**src/rtl/drw_pkg.sv**
```systemverilog
// Shared definitions for the drawing VRAM controllers: FSM encoding,
// AXI constants and the ARGB8888 pixel width.
package drw_pkg;

  localparam int PIX_W = 32;

  localparam logic [2:0] AXSIZE_4B   = 3'b010;
  localparam logic [1:0] RESP_OKAY   = 2'b00;
  localparam logic [1:0] RESP_SLVERR = 2'b10;

  typedef enum logic [2:0] {
    S_IDLE    = 3'd0,
    S_SETADDR = 3'd1,
    S_WRITE   = 3'd2,
    S_WAITB   = 3'd3,
    S_WAIT    = 3'd4
  } state_t;

endpackage

```
**src/rtl/drw_vramctrl_wr_if.sv**
```systemverilog
// AXI4 write-channel bundle (AW/W/B) between the VRAM write controller
// and the interconnect.
interface drw_vramctrl_wr_if;
  import drw_pkg::*;

  // Every channel moves one item on a cycle where VALID and READY are both 1;
  // the master holds VALID and its payload stable until that cycle.
  logic             AWREADY;
  logic             AWVALID;
  logic [31:0]      AWADDR;
  logic [7:0]       AWLEN;
  logic [2:0]       AWSIZE;
  logic             WREADY;
  logic             WVALID;
  logic [PIX_W-1:0] WDATA;
  logic [3:0]       WSTRB;
  logic             WLAST;
  logic             BVALID;
  logic             BREADY;
  logic [1:0]       BRESP;

  modport master (
    output AWVALID, AWADDR, AWLEN, AWSIZE,
    output WVALID, WDATA, WSTRB, WLAST,
    output BREADY,
    input  AWREADY, WREADY, BVALID, BRESP
  );

  modport slave (
    input  AWVALID, AWADDR, AWLEN, AWSIZE,
    input  WVALID, WDATA, WSTRB, WLAST,
    input  BREADY,
    output AWREADY, WREADY, BVALID, BRESP
  );

endinterface

```
**src/rtl/drw_vramctrl_wr.sv**
```systemverilog
// Drains the pixel write FIFO into VRAM with one AXI4 write burst at a time.
// Optional BRESP checking is enabled by defining DRW_VRAMCTRL_WR_BRESP_CHK_EN.
module drw_vramctrl_wr
  import drw_pkg::*;
(
    input  logic             ACLK,
    input  logic             ARST,
    input  logic             WRT_FIFO_EMPTY,
    input  logic [PIX_W-1:0] WRT_FIFO_DOUT,
    output logic             WRT_FIFO_RD,
    input  logic             ADDR_VALID,
    input  logic [28:0]      DST_ADDR,
    input  logic [7:0]       DST_LEN,
    input  logic             DST_FIN,
    output logic             DST_COMMIT,
    drw_vramctrl_wr_if.master axi,
    output logic             BUSY,
    output logic             WR_ERR,
    output state_t           DBG_STATE
);

    state_t           state_q, state_d;
    logic [7:0]       cnt_q, cnt_d;
    logic [7:0]       len_q, len_d;
    logic             fin_q, fin_d;

    logic             awvalid, wvalid, wlast, bready, fifo_rd, commit;
    logic [31:0]      awaddr;
    logic [7:0]       awlen;
    logic [PIX_W-1:0] wdata;
    logic             b_hs;

    assign b_hs = (state_q == S_WAITB) && axi.BVALID;

    always_ff @(posedge ACLK or posedge ARST) begin
        if (ARST) begin
            state_q <= S_IDLE;
            cnt_q   <= 8'd0;
            len_q   <= 8'd0;
            fin_q   <= 1'b0;
        end else begin
            state_q <= state_d;
            cnt_q   <= cnt_d;
            len_q   <= len_d;
            fin_q   <= fin_d;
        end
    end

    always_comb begin
        state_d = state_q;
        cnt_d   = cnt_q;
        len_d   = len_q;
        fin_d   = fin_q;
        awvalid = 1'b0;
        awaddr  = 32'd0;
        awlen   = 8'd0;
        wvalid  = 1'b0;
        wdata   = '0;
        wlast   = 1'b0;
        bready  = 1'b0;
        fifo_rd = 1'b0;
        commit  = 1'b0;
        unique case (state_q)
            S_IDLE: begin
                if (ADDR_VALID) state_d = S_SETADDR;
            end
            S_SETADDR: begin
                // mkaddr holds its outputs until DST_COMMIT, so AW is driven straight through
                awvalid = 1'b1;
                awaddr  = {3'b000, DST_ADDR};
                awlen   = DST_LEN;
                if (axi.AWREADY) begin
                    commit  = 1'b1;
                    len_d   = DST_LEN;
                    fin_d   = DST_FIN;
                    cnt_d   = 8'd0;
                    state_d = S_WRITE;
                end
            end
            S_WRITE: begin
                // FWFT head is presented directly; it is popped only on a W handshake
                wvalid  = !WRT_FIFO_EMPTY;
                wdata   = WRT_FIFO_DOUT;
                wlast   = (cnt_q == len_q) && wvalid;
                fifo_rd = wvalid && axi.WREADY;
                if (fifo_rd) begin
                    cnt_d = cnt_q + 8'd1;
                    if (wlast) state_d = S_WAITB;
                end
            end
            S_WAITB: begin
                bready = 1'b1;
                if (axi.BVALID) state_d = fin_q ? S_WAIT : S_SETADDR;
            end
            S_WAIT: begin
                // wait for mkaddr to drop its valid so a stale one does not restart us
                if (!ADDR_VALID) state_d = S_IDLE;
            end
            default: state_d = S_IDLE;
        endcase
    end

    assign axi.AWVALID = awvalid;
    assign axi.AWADDR  = awaddr;
    assign axi.AWLEN   = awlen;
    assign axi.AWSIZE  = AXSIZE_4B;
    assign axi.WVALID  = wvalid;
    assign axi.WDATA   = wdata;
    assign axi.WSTRB   = 4'hF;
    assign axi.WLAST   = wlast;
    assign axi.BREADY  = bready;
    assign WRT_FIFO_RD = fifo_rd;
    assign DST_COMMIT  = commit;
    assign BUSY        = (state_q != S_IDLE);
    assign DBG_STATE   = state_q;

`ifdef DRW_VRAMCTRL_WR_BRESP_CHK_EN
    logic        err_q, err_d;
    logic [15:0] err_cnt_q, err_cnt_d;

    always_comb begin
        err_d     = err_q;
        err_cnt_d = err_cnt_q;
        if (b_hs && (axi.BRESP != RESP_OKAY)) begin
            err_d = 1'b1;
            if (err_cnt_q != 16'hFFFF) err_cnt_d = err_cnt_q + 16'd1;
        end
    end

    always_ff @(posedge ACLK or posedge ARST) begin
        if (ARST) begin
            err_q     <= 1'b0;
            err_cnt_q <= 16'd0;
        end else begin
            err_q     <= err_d;
            err_cnt_q <= err_cnt_d;
        end
    end

    assign WR_ERR = err_q;
`else
    logic unused_bresp;
    assign unused_bresp = ^{axi.BRESP, b_hs};
    assign WR_ERR       = 1'b0;
`endif

endmodule

```
**src/flat_wrapper.sv**
```systemverilog
// flat-port wrapper written by rule: the top's interface ports become plain ports
module drw_vramctrl_wr_flat import drw_pkg::*;
  (ACLK, ARST, WRT_FIFO_EMPTY, WRT_FIFO_DOUT, WRT_FIFO_RD, ADDR_VALID, DST_ADDR, DST_LEN, DST_FIN, DST_COMMIT, BUSY, WR_ERR, DBG_STATE, axi_AWVALID, axi_AWADDR, axi_AWLEN, axi_AWSIZE, axi_WVALID, axi_WDATA, axi_WSTRB, axi_WLAST, axi_BREADY, axi_AWREADY, axi_WREADY, axi_BVALID, axi_BRESP);
  drw_vramctrl_wr_if axi_i ();
  input  logic ACLK;
  input  logic ARST;
  input  logic WRT_FIFO_EMPTY;
  input  logic [PIX_W-1:0] WRT_FIFO_DOUT;
  output logic WRT_FIFO_RD;
  input  logic ADDR_VALID;
  input  logic [28:0] DST_ADDR;
  input  logic [7:0] DST_LEN;
  input  logic DST_FIN;
  output logic DST_COMMIT;
  output logic BUSY;
  output logic WR_ERR;
  output state_t DBG_STATE;
  output wire logic [$bits(axi_i.AWVALID)-1:0] axi_AWVALID;
  output wire logic [$bits(axi_i.AWADDR)-1:0] axi_AWADDR;
  output wire logic [$bits(axi_i.AWLEN)-1:0] axi_AWLEN;
  output wire logic [$bits(axi_i.AWSIZE)-1:0] axi_AWSIZE;
  output wire logic [$bits(axi_i.WVALID)-1:0] axi_WVALID;
  output wire logic [$bits(axi_i.WDATA)-1:0] axi_WDATA;
  output wire logic [$bits(axi_i.WSTRB)-1:0] axi_WSTRB;
  output wire logic [$bits(axi_i.WLAST)-1:0] axi_WLAST;
  output wire logic [$bits(axi_i.BREADY)-1:0] axi_BREADY;
  input wire logic [$bits(axi_i.AWREADY)-1:0] axi_AWREADY;
  input wire logic [$bits(axi_i.WREADY)-1:0] axi_WREADY;
  input wire logic [$bits(axi_i.BVALID)-1:0] axi_BVALID;
  input wire logic [$bits(axi_i.BRESP)-1:0] axi_BRESP;
  assign axi_AWVALID = axi_i.AWVALID;
  assign axi_AWADDR = axi_i.AWADDR;
  assign axi_AWLEN = axi_i.AWLEN;
  assign axi_AWSIZE = axi_i.AWSIZE;
  assign axi_WVALID = axi_i.WVALID;
  assign axi_WDATA = axi_i.WDATA;
  assign axi_WSTRB = axi_i.WSTRB;
  assign axi_WLAST = axi_i.WLAST;
  assign axi_BREADY = axi_i.BREADY;
  assign axi_i.AWREADY = axi_AWREADY;
  assign axi_i.WREADY = axi_WREADY;
  assign axi_i.BVALID = axi_BVALID;
  assign axi_i.BRESP = axi_BRESP;
  drw_vramctrl_wr u_core (.ACLK(ACLK), .ARST(ARST), .WRT_FIFO_EMPTY(WRT_FIFO_EMPTY), .WRT_FIFO_DOUT(WRT_FIFO_DOUT), .WRT_FIFO_RD(WRT_FIFO_RD), .ADDR_VALID(ADDR_VALID), .DST_ADDR(DST_ADDR), .DST_LEN(DST_LEN), .DST_FIN(DST_FIN), .DST_COMMIT(DST_COMMIT), .axi(axi_i), .BUSY(BUSY), .WR_ERR(WR_ERR), .DBG_STATE(DBG_STATE));
endmodule
```
**config.mk**
```make
export PLATFORM = asap7
export DESIGN_NAME = drw_vramctrl_wr_flat
export DESIGN_NICKNAME = d
export VERILOG_FILES = /design/src/rtl/drw_pkg.sv /design/src/rtl/drw_vramctrl_wr_if.sv /design/src/rtl/drw_vramctrl_wr.sv /design/src/flat_wrapper.sv
export SDC_FILE = /design/constraint.sdc
export NUM_CORES = 1
export LEC_CHECK = 0
export ABC_CLOCK_PERIOD_IN_PS = 417
export BUFFER_PORTS_ARGS = -buffer_cell BUFx3_ASAP7_75t_R
export CAP_MARGIN = 30
export CORE_ASPECT_RATIO = 2
export CORE_MARGIN = 3
export CORE_UTILIZATION = 44
export CORNER = BC
export DETAILED_ROUTE_END_ITERATION = 8
export PLACE_DENSITY = 0.89
export SYNTH_ARGS = -nofsm -noshare
export SYNTH_HDL_FRONTEND = slang
export SYNTH_SLANG_ARGS = --single-unit
```
**constraint.sdc**
```tcl
# times in ps, capacitances in fF
create_clock -name ACLK -period 417 [get_ports ACLK]
set_input_delay 83.4 -clock ACLK [delete_from_list [all_inputs] [get_ports ACLK]]
set_output_delay 83.4 -clock ACLK [all_outputs]
set_load 2 [all_outputs]
```
**asap7_excerpts/config.mk**
```make
# Excerpt of asap7/config.mk
# A value set with ?= is a default, which the design's own settings replace.
export DONT_USE_CELLS          = *x1p*_ASAP7* *xp*_ASAP7*
export DONT_USE_CELLS          += SDF* ICG*
export IO_PLACER_H             ?= M4
export IO_PLACER_V             ?= M5
export PLACE_DENSITY ?= 0.60
export MIN_ROUTING_LAYER       ?= M2
export MIN_CLK_ROUTING_LAYER   ?= M4
export MAX_ROUTING_LAYER       ?= M7
```
**asap7_excerpts/tech.lef**
```lef
# Excerpt of asap7/lef/asap7_tech_1x_201209.lef
LAYER M2
  TYPE ROUTING ;
  DIRECTION HORIZONTAL ;
  WIDTH 0.018 ;
  PITCH 0.045 0.036 ;
END M2
LAYER M3
  TYPE ROUTING ;
  DIRECTION VERTICAL ;
  PITCH 0.036 ;
  WIDTH 0.018 ;
END M3
LAYER M4
  TYPE ROUTING ;
  DIRECTION HORIZONTAL ;
  PITCH 0.048 ;
  WIDTH 0.024 ;
END M4
LAYER M5
  TYPE ROUTING ;
  DIRECTION VERTICAL ;
  PITCH 0.048 ;
  WIDTH 0.024 ;
END M5
LAYER M6
  TYPE ROUTING ;
  DIRECTION HORIZONTAL ;
  PITCH 0.064 ;
  WIDTH 0.032 ;
END M6
LAYER M7
  TYPE ROUTING ;
  DIRECTION VERTICAL ;
  PITCH 0.064 ;
  WIDTH 0.032 ;
  TYPE ROUTING ;
  DIRECTION VERTICAL ;
END M7
# Excerpt of asap7/lef/asap7sc7p5t_28_R_1x_220121a.lef
SITE asap7sc7p5t
  CLASS CORE ;
  SIZE 0.054 BY 0.270 ;
END asap7sc7p5t
```
**asap7_excerpts/setRC.tcl**
```tcl
# Excerpt of asap7/setRC.tcl
# kohm/um and fF/um, for estimates until the routed wires are extracted.
set_layer_rc -layer M2 -resistance 4.62311E-02 -capacitance 1.84542E-01
set_layer_rc -layer M3 -resistance 3.63251E-02 -capacitance 1.53955E-01
set_layer_rc -layer M4 -resistance 2.03083E-02 -capacitance 1.89434E-01
set_layer_rc -layer M5 -resistance 1.93005E-02 -capacitance 1.71593E-01
set_layer_rc -layer M6 -resistance 1.18619E-02 -capacitance 1.76146E-01
set_layer_rc -layer M7 -resistance 1.25311E-02 -capacitance 1.47030E-01
set_wire_rc -signal -resistance 3.23151E-02 -capacitance 1.73323E-01
set_wire_rc -clock -resistance 5.13971E-02 -capacitance 1.44549E-01
```
**asap7_excerpts/cells.lib**
```liberty
/* Excerpt of the cell library that the flow read, with its values unchanged. Cells: for some kinds
   of gate, the type with the most total area after synthesis of the first run. It also covers part
   of the worst setup path after synthesis of the first run. Some of that path's arcs have their
   delay table, with only the index points near the path's slews and loads. All files have the units
   and conditions of the first. Other cells, attributes and tables are omitted. */
/* asap7/lib/NLDM/asap7sc7p5t_INVBUF_RVT_FF_nldm_220122.lib.gz */
library (asap7sc7p5t_INVBUF_RVT_FF_nldm_211120) {
  delay_model : table_lookup;
  capacitive_load_unit (1,ff);
  leakage_power_unit : "1pW";
  time_unit : "1ps";
  voltage_unit : "1V";
  input_threshold_pct_fall : 50;
  input_threshold_pct_rise : 50;
  nom_temperature : 0;
  nom_voltage : 0.77;
  output_threshold_pct_fall : 50;
  output_threshold_pct_rise : 50;
  slew_lower_threshold_pct_fall : 10;
  slew_lower_threshold_pct_rise : 10;
  slew_upper_threshold_pct_fall : 90;
  slew_upper_threshold_pct_rise : 90;
  operating_conditions (PVT_0P77V_0C) {
    process : 1;
    temperature : 0;
    voltage : 0.77;
  }
  lu_table_template (delay_template_7x7_x1) {
    variable_1 : input_net_transition;
    variable_2 : total_output_net_capacitance;
  }
  cell (BUFx2_ASAP7_75t_R) {
    area : 0.0729;
    leakage_power () {
      value : 86.9786;
    }
    pin (Y) {
      direction : output;
      function : "A";
      max_capacitance : 92.16;
      timing () {
        related_pin : "A";
        timing_sense : positive_unate;
        timing_type : combinational;
        cell_rise (delay_template_7x7_x1) {
          index_1 ("5, 10, 20, 40");
          index_2 ("5.76, 11.52");
          values ( \
            "19.2469, 27.0069", \
            "20.7855, 28.5441", \
            "23.4934, 31.2509", \
            "27.2907, 35.1222" \
          );
        }
      }
    }
    pin (A) {
      direction : input;
      capacitance : 0.577042;
    }
  }
  cell (BUFx6f_ASAP7_75t_R) {
    area : 0.1458;
    pin (Y) {
      direction : output;
      function : "A";
      max_capacitance : 184.32;
      timing () {
        related_pin : "A";
        timing_sense : positive_unate;
        timing_type : combinational;
        cell_fall (delay_template_7x7_x1) {
          index_1 ("10, 20");
          index_2 ("2.88, 5.76, 11.52");
          values ( \
            "13.3651, 14.9841, 17.745", \
            "16.4406, 18.0847, 20.795" \
          );
        }
      }
    }
    pin (A) {
      direction : input;
      capacitance : 1.33316;
    }
  }
  cell (INVx1_ASAP7_75t_R) {
    area : 0.04374;
    pin (Y) {
      direction : output;
      function : "!A";
      max_capacitance : 46.08;
      timing () {
        related_pin : "A";
        timing_sense : negative_unate;
        timing_type : combinational;
        cell_rise (delay_template_7x7_x1) {
          index_1 ("5, 10");
          index_2 ("1.44, 2.88, 5.76, 11.52");
          values ( \
            "7.10554, 10.9386, 18.4988, 33.611", \
            "8.77241, 12.5882, 20.1878, 35.2695" \
          );
        }
      }
    }
    pin (A) {
      direction : input;
      capacitance : 0.683716;
    }
  }
}
/* asap7/lib/NLDM/asap7sc7p5t_OA_RVT_FF_nldm_211120.lib.gz */
library (asap7sc7p5t_OA_RVT_FF_nldm_211120) {
  cell (OA21x2_ASAP7_75t_R) {
    area : 0.10206;
    leakage_power () {
      value : 118.393;
    }
    pin (Y) {
      direction : output;
      function : "(A1 * B) + (A2 * B)";
      max_capacitance : 92.16;
    }
    pin (A1) {
      direction : input;
      capacitance : 0.618357;
    }
    pin (A2) {
      direction : input;
      capacitance : 0.64849;
    }
    pin (B) {
      direction : input;
      capacitance : 0.636321;
    }
  }
}
/* asap7/lib/NLDM/asap7sc7p5t_SIMPLE_RVT_FF_nldm_211120.lib.gz */
library (asap7sc7p5t_SIMPLE_RVT_FF_nldm_250407) {
  lu_table_template (delay_template_7x7) {
    variable_1 : input_net_transition;
    variable_2 : total_output_net_capacitance;
  }
  cell (AND2x2_ASAP7_75t_R) {
    area : 0.08748;
    pin (Y) {
      direction : output;
      function : "(A * B)";
      max_capacitance : 92.16;
      timing () {
        related_pin : "B";
        timing_sense : positive_unate;
        timing_type : combinational;
        cell_rise (delay_template_7x7) {
          index_1 ("20, 40, 80");
          index_2 ("1.44, 2.88");
          values ( \
            "18.674, 21.1732", \
            "22.2, 24.7497", \
            "26.787, 29.3834" \
          );
        }
      }
    }
    pin (A) {
      direction : input;
      capacitance : 0.565527;
    }
    pin (B) {
      direction : input;
      capacitance : 0.577011;
    }
  }
  cell (AND3x1_ASAP7_75t_R) {
    area : 0.08748;
    cell_leakage_power : 64.4823;
    leakage_power () {
      value : 64.4823;
    }
    pin (Y) {
      direction : output;
      function : "(A * B * C)";
      max_capacitance : 46.08;
      timing () {
        related_pin : "A";
        timing_sense : positive_unate;
        timing_type : combinational;
        cell_rise (delay_template_7x7) {
          index_1 ("20, 40");
          index_2 ("0.72, 1.44");
          values ( \
            "19.8466, 22.4517", \
            "23.2598, 25.891" \
          );
        }
      }
    }
    pin (A) {
      direction : input;
      capacitance : 0.653322;
    }
    pin (B) {
      direction : input;
      capacitance : 0.612447;
    }
    pin (C) {
      direction : input;
      capacitance : 0.645417;
    }
  }
  cell (NAND2x1_ASAP7_75t_R) {
    area : 0.08748;
    cell_leakage_power : 73.0228;
    leakage_power () {
      value : 73.0228;
    }
    pin (Y) {
      direction : output;
      function : "(!A) + (!B)";
      max_capacitance : 46.08;
    }
    pin (A) {
      direction : input;
      capacitance : 1.07898;
    }
    pin (B) {
      direction : input;
      capacitance : 1.08055;
    }
  }
}
/* asap7/lib/NLDM/asap7sc7p5t_SEQ_RVT_FF_nldm_220123.lib */
library (asap7sc7p5t_SEQ_RVT_FF_nldm_220123) {
  lu_table_template (delay_template_7x7) {
    variable_1 : input_net_transition;
    variable_2 : total_output_net_capacitance;
  }
  cell (DFFASRHQNx1_ASAP7_75t_R) {
    area : 0.37908;
    leakage_power () {
      value : 190.671;
    }
    pin (QN) {
      direction : output;
      function : "IQN";
      max_capacitance : 46.08;
      timing () {
        related_pin : "CLK";
        timing_sense : non_unate;
        timing_type : rising_edge;
        cell_fall (delay_template_7x7) {
          index_1 ("5, 10, 20");
          index_2 ("0.72, 1.44");
          values ( \
            "36.5224, 40.4407", \
            "38.0546, 41.9779", \
            "40.8568, 44.7739" \
          );
        }
      }
    }
    pin (CLK) {
      direction : input;
      capacitance : 0.503152;
    }
    pin (D) {
      direction : input;
      capacitance : 0.623429;
    }
    pin (RESETN) {
      direction : input;
      capacitance : 0.802909;
    }
    pin (SETN) {
      direction : input;
      capacitance : 1.16446;
    }
    ff (IQN,IQNN) {
      clear : "!SETN";
      clocked_on : "CLK";
      next_state : "!D";
      preset : "!RESETN";
    }
  }
}
```
# The excerpt's cells in the synthesized netlist of the first run
# synth_cells_by_type
cell_type,count,area_um2
DFFASRHQNx1,20,7.582
AND3x1,45,3.937
AND2x2,42,3.674
BUFx2,25,1.822
NAND2x1,13,1.137
OA21x2,11,1.123
INVx1,19,0.831
BUFx6f,2,0.292
types not in the excerpt (16),41,4.418
all cells,218,24.815

# Cell delays on the worst setup path before layout of the first run
# No wires, ideal clock.
# synth_path_start
kind,reg-to-output
launch_clk_at_ps,0.0
# synth_path_arcs
cell_type,arc,edges,input_slew_ps,fanout,load_fF,arc_delay_ps
DFFASRHQNx1,CLK to QN,rise to fall,0.0,1,1.33,38.3
BUFx6f,A to Y,fall to fall,18.3,6,5.61,17.5
INVx1,A to Y,fall to rise,8.5,4,4.38,16.0
AND3x1,A to Y,rise to rise,27.8,2,1.15,22.8
BUFx2,A to Y,rise to rise,12.2,10,5.76,21.4
BUFx2,A to Y,rise to rise,20.0,10,5.76,23.5
AND2x2,B to Y,rise to rise,20.2,1,2.00,19.7
# synth_capture
t_arrival_ps,159.2
required_ps,333.6
setup_slack_ps,174.4

==> flow_summary_export.csv, run 1 <==
group,metric,value,unit
detailed_routing,drtPass1Iterations,4,
yosys,synth_top_cell_by_area,"DFFASRHQNx1",
die,start_util,46.2,%
detailed_routing,ant_nets,0,
cells_and_area,drive_gt1_share,59.7,%
die,std_cell_rows,38,
timing,maxSlewViolCount,0,
timing,fin_setup_tns,0,ps
min_path,hold_path_class,"reg -> reg",
die,die_width,11.3,um
die,core,53.7,sq um
grt,grt_util_m3,10.4,%
setup_path,cpMaxStageDelayCell,"DFFASRHQNx1",
die,dieArea,188,sq um
setup_path,r2r_start,"u_core.DBG_STATE[0]$_DFFE_PP0P_",
grt,grt_pass1_vias,2401,
min_path,hold_end,"u_core.len_q[4]$_DFFE_PP0P_",
cells_and_area,nets,462,
placement,dp_hpwl,967,um
detailed_routing,vias,2526,
setup_path,cp-start-kind,"flip-flop",
cts,clkLatencyLatePin,35,ps
detailed_routing,wl_per_cell,2.35,um
yosys,synth_area_leaders,"DFFASRHQNx1, AND3x1, AND2x2",
setup_path,critPathArrivalTime,223,ps
grt,use_m2,10.0,%
timing,worstMarginPinSlew,123,ps
yosys,synth_compound_area_share,12.2,%
grt,grt_util_m4,7.31,%
yosys,yosysSeqAreaShare,30.6,%
cts,cts-root-buf,"BUFx2",
setup_path,ff2ff_path_depth,5,
cts,postCtsSetupBuffers,0,
setup_path,r2r_slack,193,ps
yosys,synth_top_area_share,30.6,%
placement,portBuffers,155,
cts,cts_htree_levels,1,
detailed_routing,route.detailed.drc,0,
cts,hold_buffers,0,
detailed_routing,m3_length,402,um
cells_and_area,syn_to_final_growth,62.8,%
timing,fin_crit_sh,73.4,%
outcome,status,"complete, no violations",
yosys,async_reset_ff_share,100,%
timing,fin_worst_skew,3.83,ps
cts,clockBufferDepth,2,
yosys,yosys.cell_types.count,24,
grt,grt.overflow.total,0,
yosys,ys.warnings.count,1,
grt,grt_use_total,6.44,%
timing,maxSlewHeadroom,61.6,%
die,die_y,16.6,um
cells_and_area,nFillCells,309,
cts,numCtsBuffers,3,
setup_path,crit_required,334,ps
timing,rsz0062_at_grt,"no",
yosys,postSynthAreaPerCell,0.114,sq um
detailed_routing,drt-total-wl,1080,um
power,p_per_area,16300,nW/um^2
yosys,yosysMostFrequentCell,"AND3x1",
cts,postCtsResizedCells,0,
timing,finalHoldViolations,0,
cells_and_area,stdcell_count,458,
cells_and_area,final_core_util,75.2,%
min_path,hold_depth,2,
die,io_pins,169,
cts,cts.clk_slew.worst_paths,24,ps
detailed_routing,vias_per_cell,5.52,
timing,clock.fmax,3270,MHz
yosys,synthAdderAreaFrac,0,%
setup_path,criticalPathCategory,"reg -> out",
grt,top_usage_layer,"M3",
cts,cts_tree,"done",
timing,fin_crit,306,ps
power,p_leak,26.3,nW
placement,dp_cells,454,
placement,placed_area,40.0,sq um
setup_path,cpMostUsedCell,"BUFx3",
timing,setup_violations,0,
setup_path,cp_max_fo,38,
yosys,ys_seq_elements,20,
cells_and_area,num_antenna_cells,0,
grt,grt_max_degree,42,
yosys,synth-xor-area-share,4.52,%
cts,cts_sinks,20,
setup_path,r2r-end,"u_core.DBG_STATE[2]$_DFFE_PP0P_",
yosys,synth_area,24.8,sq um
yosys,synth-main-ff-cell,"DFFASRHQNx1",
timing,whs,50.2,ps
yosys,synthTopCellsByCount,"AND3x1, AND2x2, BUFx2",
yosys,synth_comb_area_leader,"simple AND/OR/NAND/NOR gates",
yosys,yosys.area_share.simple,40.5,%
detailed_routing,m4WireLength,265,um
grt,grt_pass1_wl,1480,um
yosys,synthesis.instances,218,
min_path,hp-start,"u_core.len_q[4]$_DFFE_PP0P_",
detailed_routing,drt_iter0_drc,35,
setup_path,path_cells,"INVx1 -> AND3x1 -> BUFx3 -> AND2x2 -> BUFx3",
detailed_routing,wl_m2,278,um
power,ir_worst_vdd,9080,uV
placement,gp_congestion,0.492,
flow_run,cap_violations,0,
cells_and_area,final_cell_area,40.4,sq um
setup_path,slowest_delay,62,ps
setup_path,setup.worst_path.end_class,"output pin",
metrics by stage:
stage / worst slack (ps) / power, W
global route: 100 / 0.000688
detailed placement: 136 / 0.000624
floorplan: 174 / 0.000464
global placement: 136 / 0.000620
CTS: 112 / 0.000666
finish: 111 / 0.000659
how the worst max path moves through the flow:
stage	startpoint	endpoint	slack, ps	cells after the start
final	u_core.DBG_STATE[0]$_DFFE_PP0P_	axi_AWADDR[3]	111	5
after global routing	u_core.DBG_STATE[0]$_DFFE_PP0P_	axi_AWADDR[10]	100	5
after CTS	u_core.DBG_STATE[2]$_DFFE_PP0P_	axi_WLAST	112	4
after detailed placement	axi_AWREADY	DST_COMMIT	136	6
after global placement	axi_AWREADY	DST_COMMIT	136	6
after floorplan	u_core.DBG_STATE[0]$_DFFE_PP0P_	axi_AWADDR[0]	174	6
cells in the final DEF (no fill, tap or decap), drive strengths merged:
cell type and count:
OA21 11, TIELO 6, BUF 162, XNOR2 7, OAI21 1, AND3 45, OR2 2, DFFASRHQN 20
NAND2 14, AO21 11, TIEHI 25, OR3 3, OA211 2, AND4 1, AO32 3, NOR2 1
AND2 42, OR4 4, AOI21 2, OR5 1, INV 19
state kept, by name, indices dropped and copies added, names as in the netlist:
signal / count
u_core.len_q: 8
u_core.fin_q: 1
u_core.DBG_STATE: 3
u_core.cnt_q: 8
critical path, delay by kind of cell, from the launching register on:
kind | cells | cell delay [ps]
buf+inv | 3 | 68
flops | 1 | 62
simple gates | 2 | 46
per-layer routing:
metal	share of wire, %	vias to the layer above
M1	-	1001
M2	26	1227
M3	37	209
M4	25	89
M5	12	0
M6	0	0
M7	0	-
kinds of logic after synthesis:
family                    after synthesis
AOI/OAI and AO/OA                      30
DFF                                    20
buffers and inverters                  46
xor gates and xnor gates                7
and+or+nand+nor                       113
other                                   2
where the power goes:
group / internal (W) / switching [W] / leakage, nW
clock: 0.0000205 / 0.0000224 / 0.283
combinational: 0.000264 / 0.000226 / 23.7
sequential: 0.0000968 / 0.0000294 / 2.25
area by class of cell:
type                       count  area [sq um]  area share (%)
clock buffer                   4         0.394           0.974
inverter                      19         0.831            2.06
multi-input combinational    150          14.2            35.1
sequential                    20          7.58            18.8
tap                           76          2.22            5.49
tie                           31          1.36            3.36
timing repair buffer         158          13.8            34.2
No activity file was read; power rests on OpenSTA's default activity.
==> inputs of run 2 (changes only) <==
--- a/config.mk
+++ b/config.mk
@@ -5,15 +5,15 @@
 export SDC_FILE = /design/constraint.sdc
 export NUM_CORES = 1
 export LEC_CHECK = 0
-export ABC_CLOCK_PERIOD_IN_PS = 417
+export ABC_CLOCK_PERIOD_IN_PS = 310
 export BUFFER_PORTS_ARGS = -buffer_cell BUFx3_ASAP7_75t_R
 export CAP_MARGIN = 30
 export CORE_ASPECT_RATIO = 2
 export CORE_MARGIN = 3
-export CORE_UTILIZATION = 44
+export CORE_UTILIZATION = 41
 export CORNER = BC
 export DETAILED_ROUTE_END_ITERATION = 8
-export PLACE_DENSITY = 0.89
+export PLACE_DENSITY = 0.84
 export SYNTH_ARGS = -nofsm -noshare
 export SYNTH_HDL_FRONTEND = slang
 export SYNTH_SLANG_ARGS = --single-unit
==> constraint.sdc (replaced) <==
# times in ps, capacitances in fF
create_clock -name ACLK -period 310 [get_ports ACLK]
set_input_delay 62 -clock ACLK [delete_from_list [all_inputs] [get_ports ACLK]]
set_output_delay 62 -clock ACLK [all_outputs]
set_load 2 [all_outputs]
==> flow_summary_export.csv, run 2 (synthesis gave the netlist of run 1 again) <==
group,metric,value,unit
outcome,status,"complete, no violations",
grt,grt.overflow.total,0,
setup_path,crit_buf_inv,3,
grt,grt_use_total,6.43,%
detailed_routing,drt_iter0_drc,60,
die,core,57.4,sq um
die,die_y,17.0,um
timing,whs,38.2,ps
cells_and_area,final_cell_mix,"BUFx3, AND3x1, AND2x2, TIEHIx1, DFFASRHQNx1",
cells_and_area,nets,463,
setup_path,r2r_slack,74,ps
cells_and_area,num_antenna_cells,0,
cells_and_area,final_common_cell,"BUFx3",
die,start_util,43.2,%
die,std_cell_rows,39,
detailed_routing,vias_per_cell,5.50,
placement,portBuffers,155,
grt,grt_pass1_vias,2483,
timing,fin_crit,295,ps
power,p_leak,26.5,nW
cts,postCtsSetupBuffers,0,
setup_path,critPathTopFamily,"buffers and inverters",
power,p_per_area,22100,nW/um^2
detailed_routing,m3_length,407,um
setup_path,criticalPathCategory,"reg -> out",
detailed_routing,drtPass1Iterations,4,
grt,grt_max_degree,41,
timing,fin_setup_tns,0,ps
min_path,hold_path_class,"in -> reg",
setup_path,cpMaxStageDelayCell,"DFFASRHQNx1",
detailed_routing,drt-total-wl,1100,um
cts,cts_htree_levels,1,
detailed_routing,m4WireLength,239,um
timing,clock.fmax,3390,MHz
cts,cts_sinks,20,
cts,cts-root-buf,"BUFx2",
cts,hold_buffers,0,
placement,gp_congestion,0.512,
setup_path,crit_required,248,ps
die,io_pins,169,
cts,postCtsResizedCells,0,
setup_path,slowest_delay,63,ps
setup_path,cp_max_fo,27,
timing,fin_worst_skew,3.07,ps
timing,finalHoldViolations,0,
cells_and_area,final_core_util,70.8,%
detailed_routing,wl_m2,280,um
cts,cts.clk_slew.worst_paths,25,ps
die,die_width,11.5,um
timing,maxSlewHeadroom,61.0,%
detailed_routing,vias,2534,
setup_path,cp-start-kind,"flip-flop",
cts,clkLatencyLatePin,35,ps
timing,setup_violations,0,
timing,worstMarginPinSlew,125,ps
setup_path,critPathArrivalTime,233,ps
die,dieArea,196,sq um
flow_run,cap_violations,0,
power,ir_worst_vdd,12100,uV
detailed_routing,route.detailed.drc,0,
cts,numCtsBuffers,3,
timing,fin_crit_sh,95.1,%
setup_path,path_cells,"INVx1 -> AND3x1 -> BUFx6f -> AND2x2 -> BUFx3",
cells_and_area,drive_gt1_share,59.8,%
timing,maxSlewViolCount,0,
cells_and_area,syn_to_final_growth,63.9,%
timing,rsz0062_at_grt,"no",
placement,dp_hpwl,1000,um
detailed_routing,wl_per_cell,2.38,um
cts,cts_tree,"done",
cts,clockBufferDepth,2,
setup_path,setup.worst_path.end_class,"output pin",
detailed_routing,ant_nets,0,
grt,grt_pass1_wl,1540,um
run 2: changes by cell type in the layout (fill, tap and decap cells not counted):
cell	before	now
BUFx3	158	157
BUFx6f	0	2
run 2: final cells by class:
type	instances	area, sq um
fillers	346	16.8
multi-input cells	150	14.2
repair buffers	159	14.0
flip-flops and latches	20	7.58
well taps	78	2.27
tie cells	31	1.36
inverters	19	0.831
clock buffers	4	0.394
run 2: routing by layer:
layer,part of all wire [%],track usage [%],vias to the layer above
M7,0,0,-
M1,-,-,1003
M4,22,6.97,94
M5,16,5.55,2
M6,0,0,2
M3,37,10.4,221
M2,26,9.73,1212
run 2: report_power, final:
part / switching [W] / total [W] / internal, W
combinational: 0.000308 / 0.000670 / 0.000362
clock: 0.0000303 / 0.0000580 / 0.0000276
sequential: 0.0000396 / 0.000170 / 0.000130
run 2: worst paths after layout:
kind | to | cells past startpoint | from
setup / recovery | axi_AWADDR[1] | 5 | u_core.DBG_STATE[0]$_DFFE_PP0P_
hold / removal | u_core.len_q[6]$_DFFE_PP0P_ | 2 | DST_LEN[6]
setup reg to reg | u_core.cnt_q[1]$_DFFE_PP0P_ | 7 | u_core.DBG_STATE[1]$_DFFE_PP0P_
hold reg to reg | u_core.len_q[4]$_DFFE_PP0P_ | 2 | u_core.len_q[4]$_DFFE_PP0P_
max in group asynchronous | u_core.cnt_q[1]$_DFFE_PP0P_ | 2 | ARST
min in group asynchronous | u_core.cnt_q[6]$_DFFE_PP0P_ | 2 | ARST
run 2: through the flow:
stage	cells	cell area [sq um]	setup WS [ps]	total power (W)
after floorplan	247	26.1	88.8	0.000624
after global placement	457	40.3	58.7	0.000845
after detailed placement	457	40.3	57.6	0.000852
after CTS	461	40.7	15.3	0.000908
after global routing	461	40.7	4.46	0.000938
final	461	40.7	15.1	0.000898
==> inputs of run 3 (changes only) <==
--- a/config.mk
+++ b/config.mk
@@ -12,6 +12,7 @@
 export CORE_MARGIN = 3
 export CORE_UTILIZATION = 41
 export CORNER = BC
+export CTS_BUF_LIST = BUFx4_ASAP7_75t_R BUFx8_ASAP7_75t_R
 export DETAILED_ROUTE_END_ITERATION = 8
 export PLACE_DENSITY = 0.84
 export SYNTH_ARGS = -nofsm -noshare
==> flow_summary_export.csv, run 3 (synthesis gave the netlist of run 1 again) <==
group,metric,value,unit
cts,cts.clk_slew.worst_paths,17,ps
flow_run,cap_violations,0,
power,combPwrFrac,73.8,%
setup_path,path_cells,"INVx1 -> AND3x1 -> BUFx6f -> AND2x2 -> BUFx3",
die,die_y,17.0,um
power,p_switching,0.000378,W
detailed_routing,m3_length,414,um
min_path,hold_path_class,"in -> reg",
grt,grt_max_degree,41,
cts,numCtsBuffers,3,
setup_path,cpMaxStageDelayCell,"DFFASRHQNx1",
die,core,57.4,sq um
cells_and_area,regArea,7.58,sq um
grt,grt_use_total,6.46,%
cells_and_area,final_core_util,71.0,%
grt,grt.overflow.total,0,
setup_path,cp_max_fo,27,
die,std_cell_rows,39,
cts,cts_tree,"done",
die,start_util,43.2,%
timing,fin_crit,297,ps
detailed_routing,drt_iter0_drc,58,
cts,cts-root-buf,"BUFx4",
outcome,status,"complete, no violations",
cts,cts_sinks,20,
setup_path,critPathTopFamily,"buffers and inverters",
cells_and_area,final_common_cell,"BUFx3",
power,p_leak,26.6,nW
cells_and_area,nets,463,
cells_and_area,num_antenna_cells,0,
detailed_routing,drt-total-wl,1110,um
timing,fin_crit_sh,95.9,%
grt,grt_pass1_vias,2482,
power,clockPowerShare,7.5,%
detailed_routing,wl_m2,283,um
timing,worstMarginPinSlew,126,ps
cells_and_area,final_cell_mix,"BUFx3, AND3x1, AND2x2, TIEHIx1, DFFASRHQNx1",
power,pwr-share-seq,18.8,%
cells_and_area,nFillCells,342,
timing,fin_setup_tns,0,ps
timing,maxSlewHeadroom,60.7,%
detailed_routing,route.detailed.drc,0,
timing,clock.fmax,3360,MHz
placement,portBuffers,155,
cts,postCtsSetupBuffers,0,
detailed_routing,ant_nets,0,
detailed_routing,drtPass1Iterations,4,
cts,cts_htree_levels,1,
setup_path,setup.worst_path.end_class,"output pin",
timing,finalHoldViolations,0,
die,dieArea,196,sq um
timing,rsz0062_at_grt,"no",
timing,maxSlewViolCount,0,
timing,setup_violations,0,
cells_and_area,drive_gt1_share,59.8,%
cts,clockBufferDepth,2,
setup_path,slowest_delay,61,ps
cts,clkLatencyLatePin,39,ps
detailed_routing,vias,2545,
power,ir_worst_vdd,12200,uV
cells_and_area,multi_input_area,14.2,sq um
detailed_routing,m4WireLength,235,um
power,swShare,41.7,%
placement,gp_congestion,0.512,
detailed_routing,vias_per_cell,5.52,
grt,grt_pass1_wl,1550,um
cells_and_area,syn_to_final_growth,64.2,%
cts,hold_buffers,0,
die,io_pins,169,
power,p_per_area,22300,nW/um^2
timing,fin_worst_skew,2.51,ps
setup_path,cp-start-kind,"flip-flop",
power,intPower,0.000530,W
setup_path,critPathArrivalTime,235,ps
placement,dp_hpwl,1000,um
setup_path,crit_required,248,ps
cts,postCtsResizedCells,0,
setup_path,criticalPathCategory,"reg -> out",
die,die_width,11.5,um
detailed_routing,wl_per_cell,2.40,um
setup_path,crit_buf_inv,3,
timing,whs,35.5,ps
## run 3: through the flow
stage          setup slack [ps]  instance area, sq um  power [W]  std cells
2_1_floorplan              88.8                  26.1   0.000624        247
3_3_place_gp               58.7                  40.3   0.000845        457
3_5_place_dp               57.6                  40.3   0.000852        457
4_1_cts                    13.3                  40.8   0.000919        461
5_1_grt                    2.69                  40.8   0.000948        461
6_report                   12.6                  40.8   0.000908        461
## run 3: cell type report
class,instances,area share [%]
flip-flops and latches,20,18.6
inverters,19,2.04
multi-input cells,150,34.8
repair buffers,159,34.4
clock buffers,4,1.18
tie cells,31,3.33
well taps,78,5.58
## run 3: routing by layer
| layer | vias to the layer above | GRT usage [%] |
|---|---|---|
| M1 | 1003 | - |
| M2 | 1225 | 9.71 |
| M3 | 219 | 10.5 |
| M4 | 94 | 7.07 |
| M5 | 2 | 5.43 |
| M6 | 2 | 0 |
| M7 | - | 0 |
## run 3: power by group through the flow
stage / combinational (W) / clock, W / sequential [W]
after floorplan: 0.000463 / 0 / 0.000161
after global placement: 0.000672 / 0 / 0.000173
after detailed placement: 0.000679 / 0 / 0.000173
after CTS: 0.000680 / 0.0000681 / 0.000171
after global routing: 0.000704 / 0.0000714 / 0.000173
final: 0.000670 / 0.0000678 / 0.000170
## run 3: final timing paths
path | end | start | cells past startpoint | slack (ps)
max | axi_AWADDR[1] | u_core.DBG_STATE[0]$_DFFE_PP0P_ | 5 | 13
min | u_core.len_q[3]$_DFFE_PP0P_ | DST_LEN[3] | 2 | 35
max reg2reg | u_core.cnt_q[1]$_DFFE_PP0P_ | u_core.DBG_STATE[1]$_DFFE_PP0P_ | 7 | 76
min reg2reg | u_core.len_q[4]$_DFFE_PP0P_ | u_core.len_q[4]$_DFFE_PP0P_ | 2 | 50
max in group asynchronous | u_core.DBG_STATE[2]$_DFFE_PP0P_ | ARST | 2 | 240
min in group asynchronous | u_core.cnt_q[6]$_DFFE_PP0P_ | ARST | 2 | 50
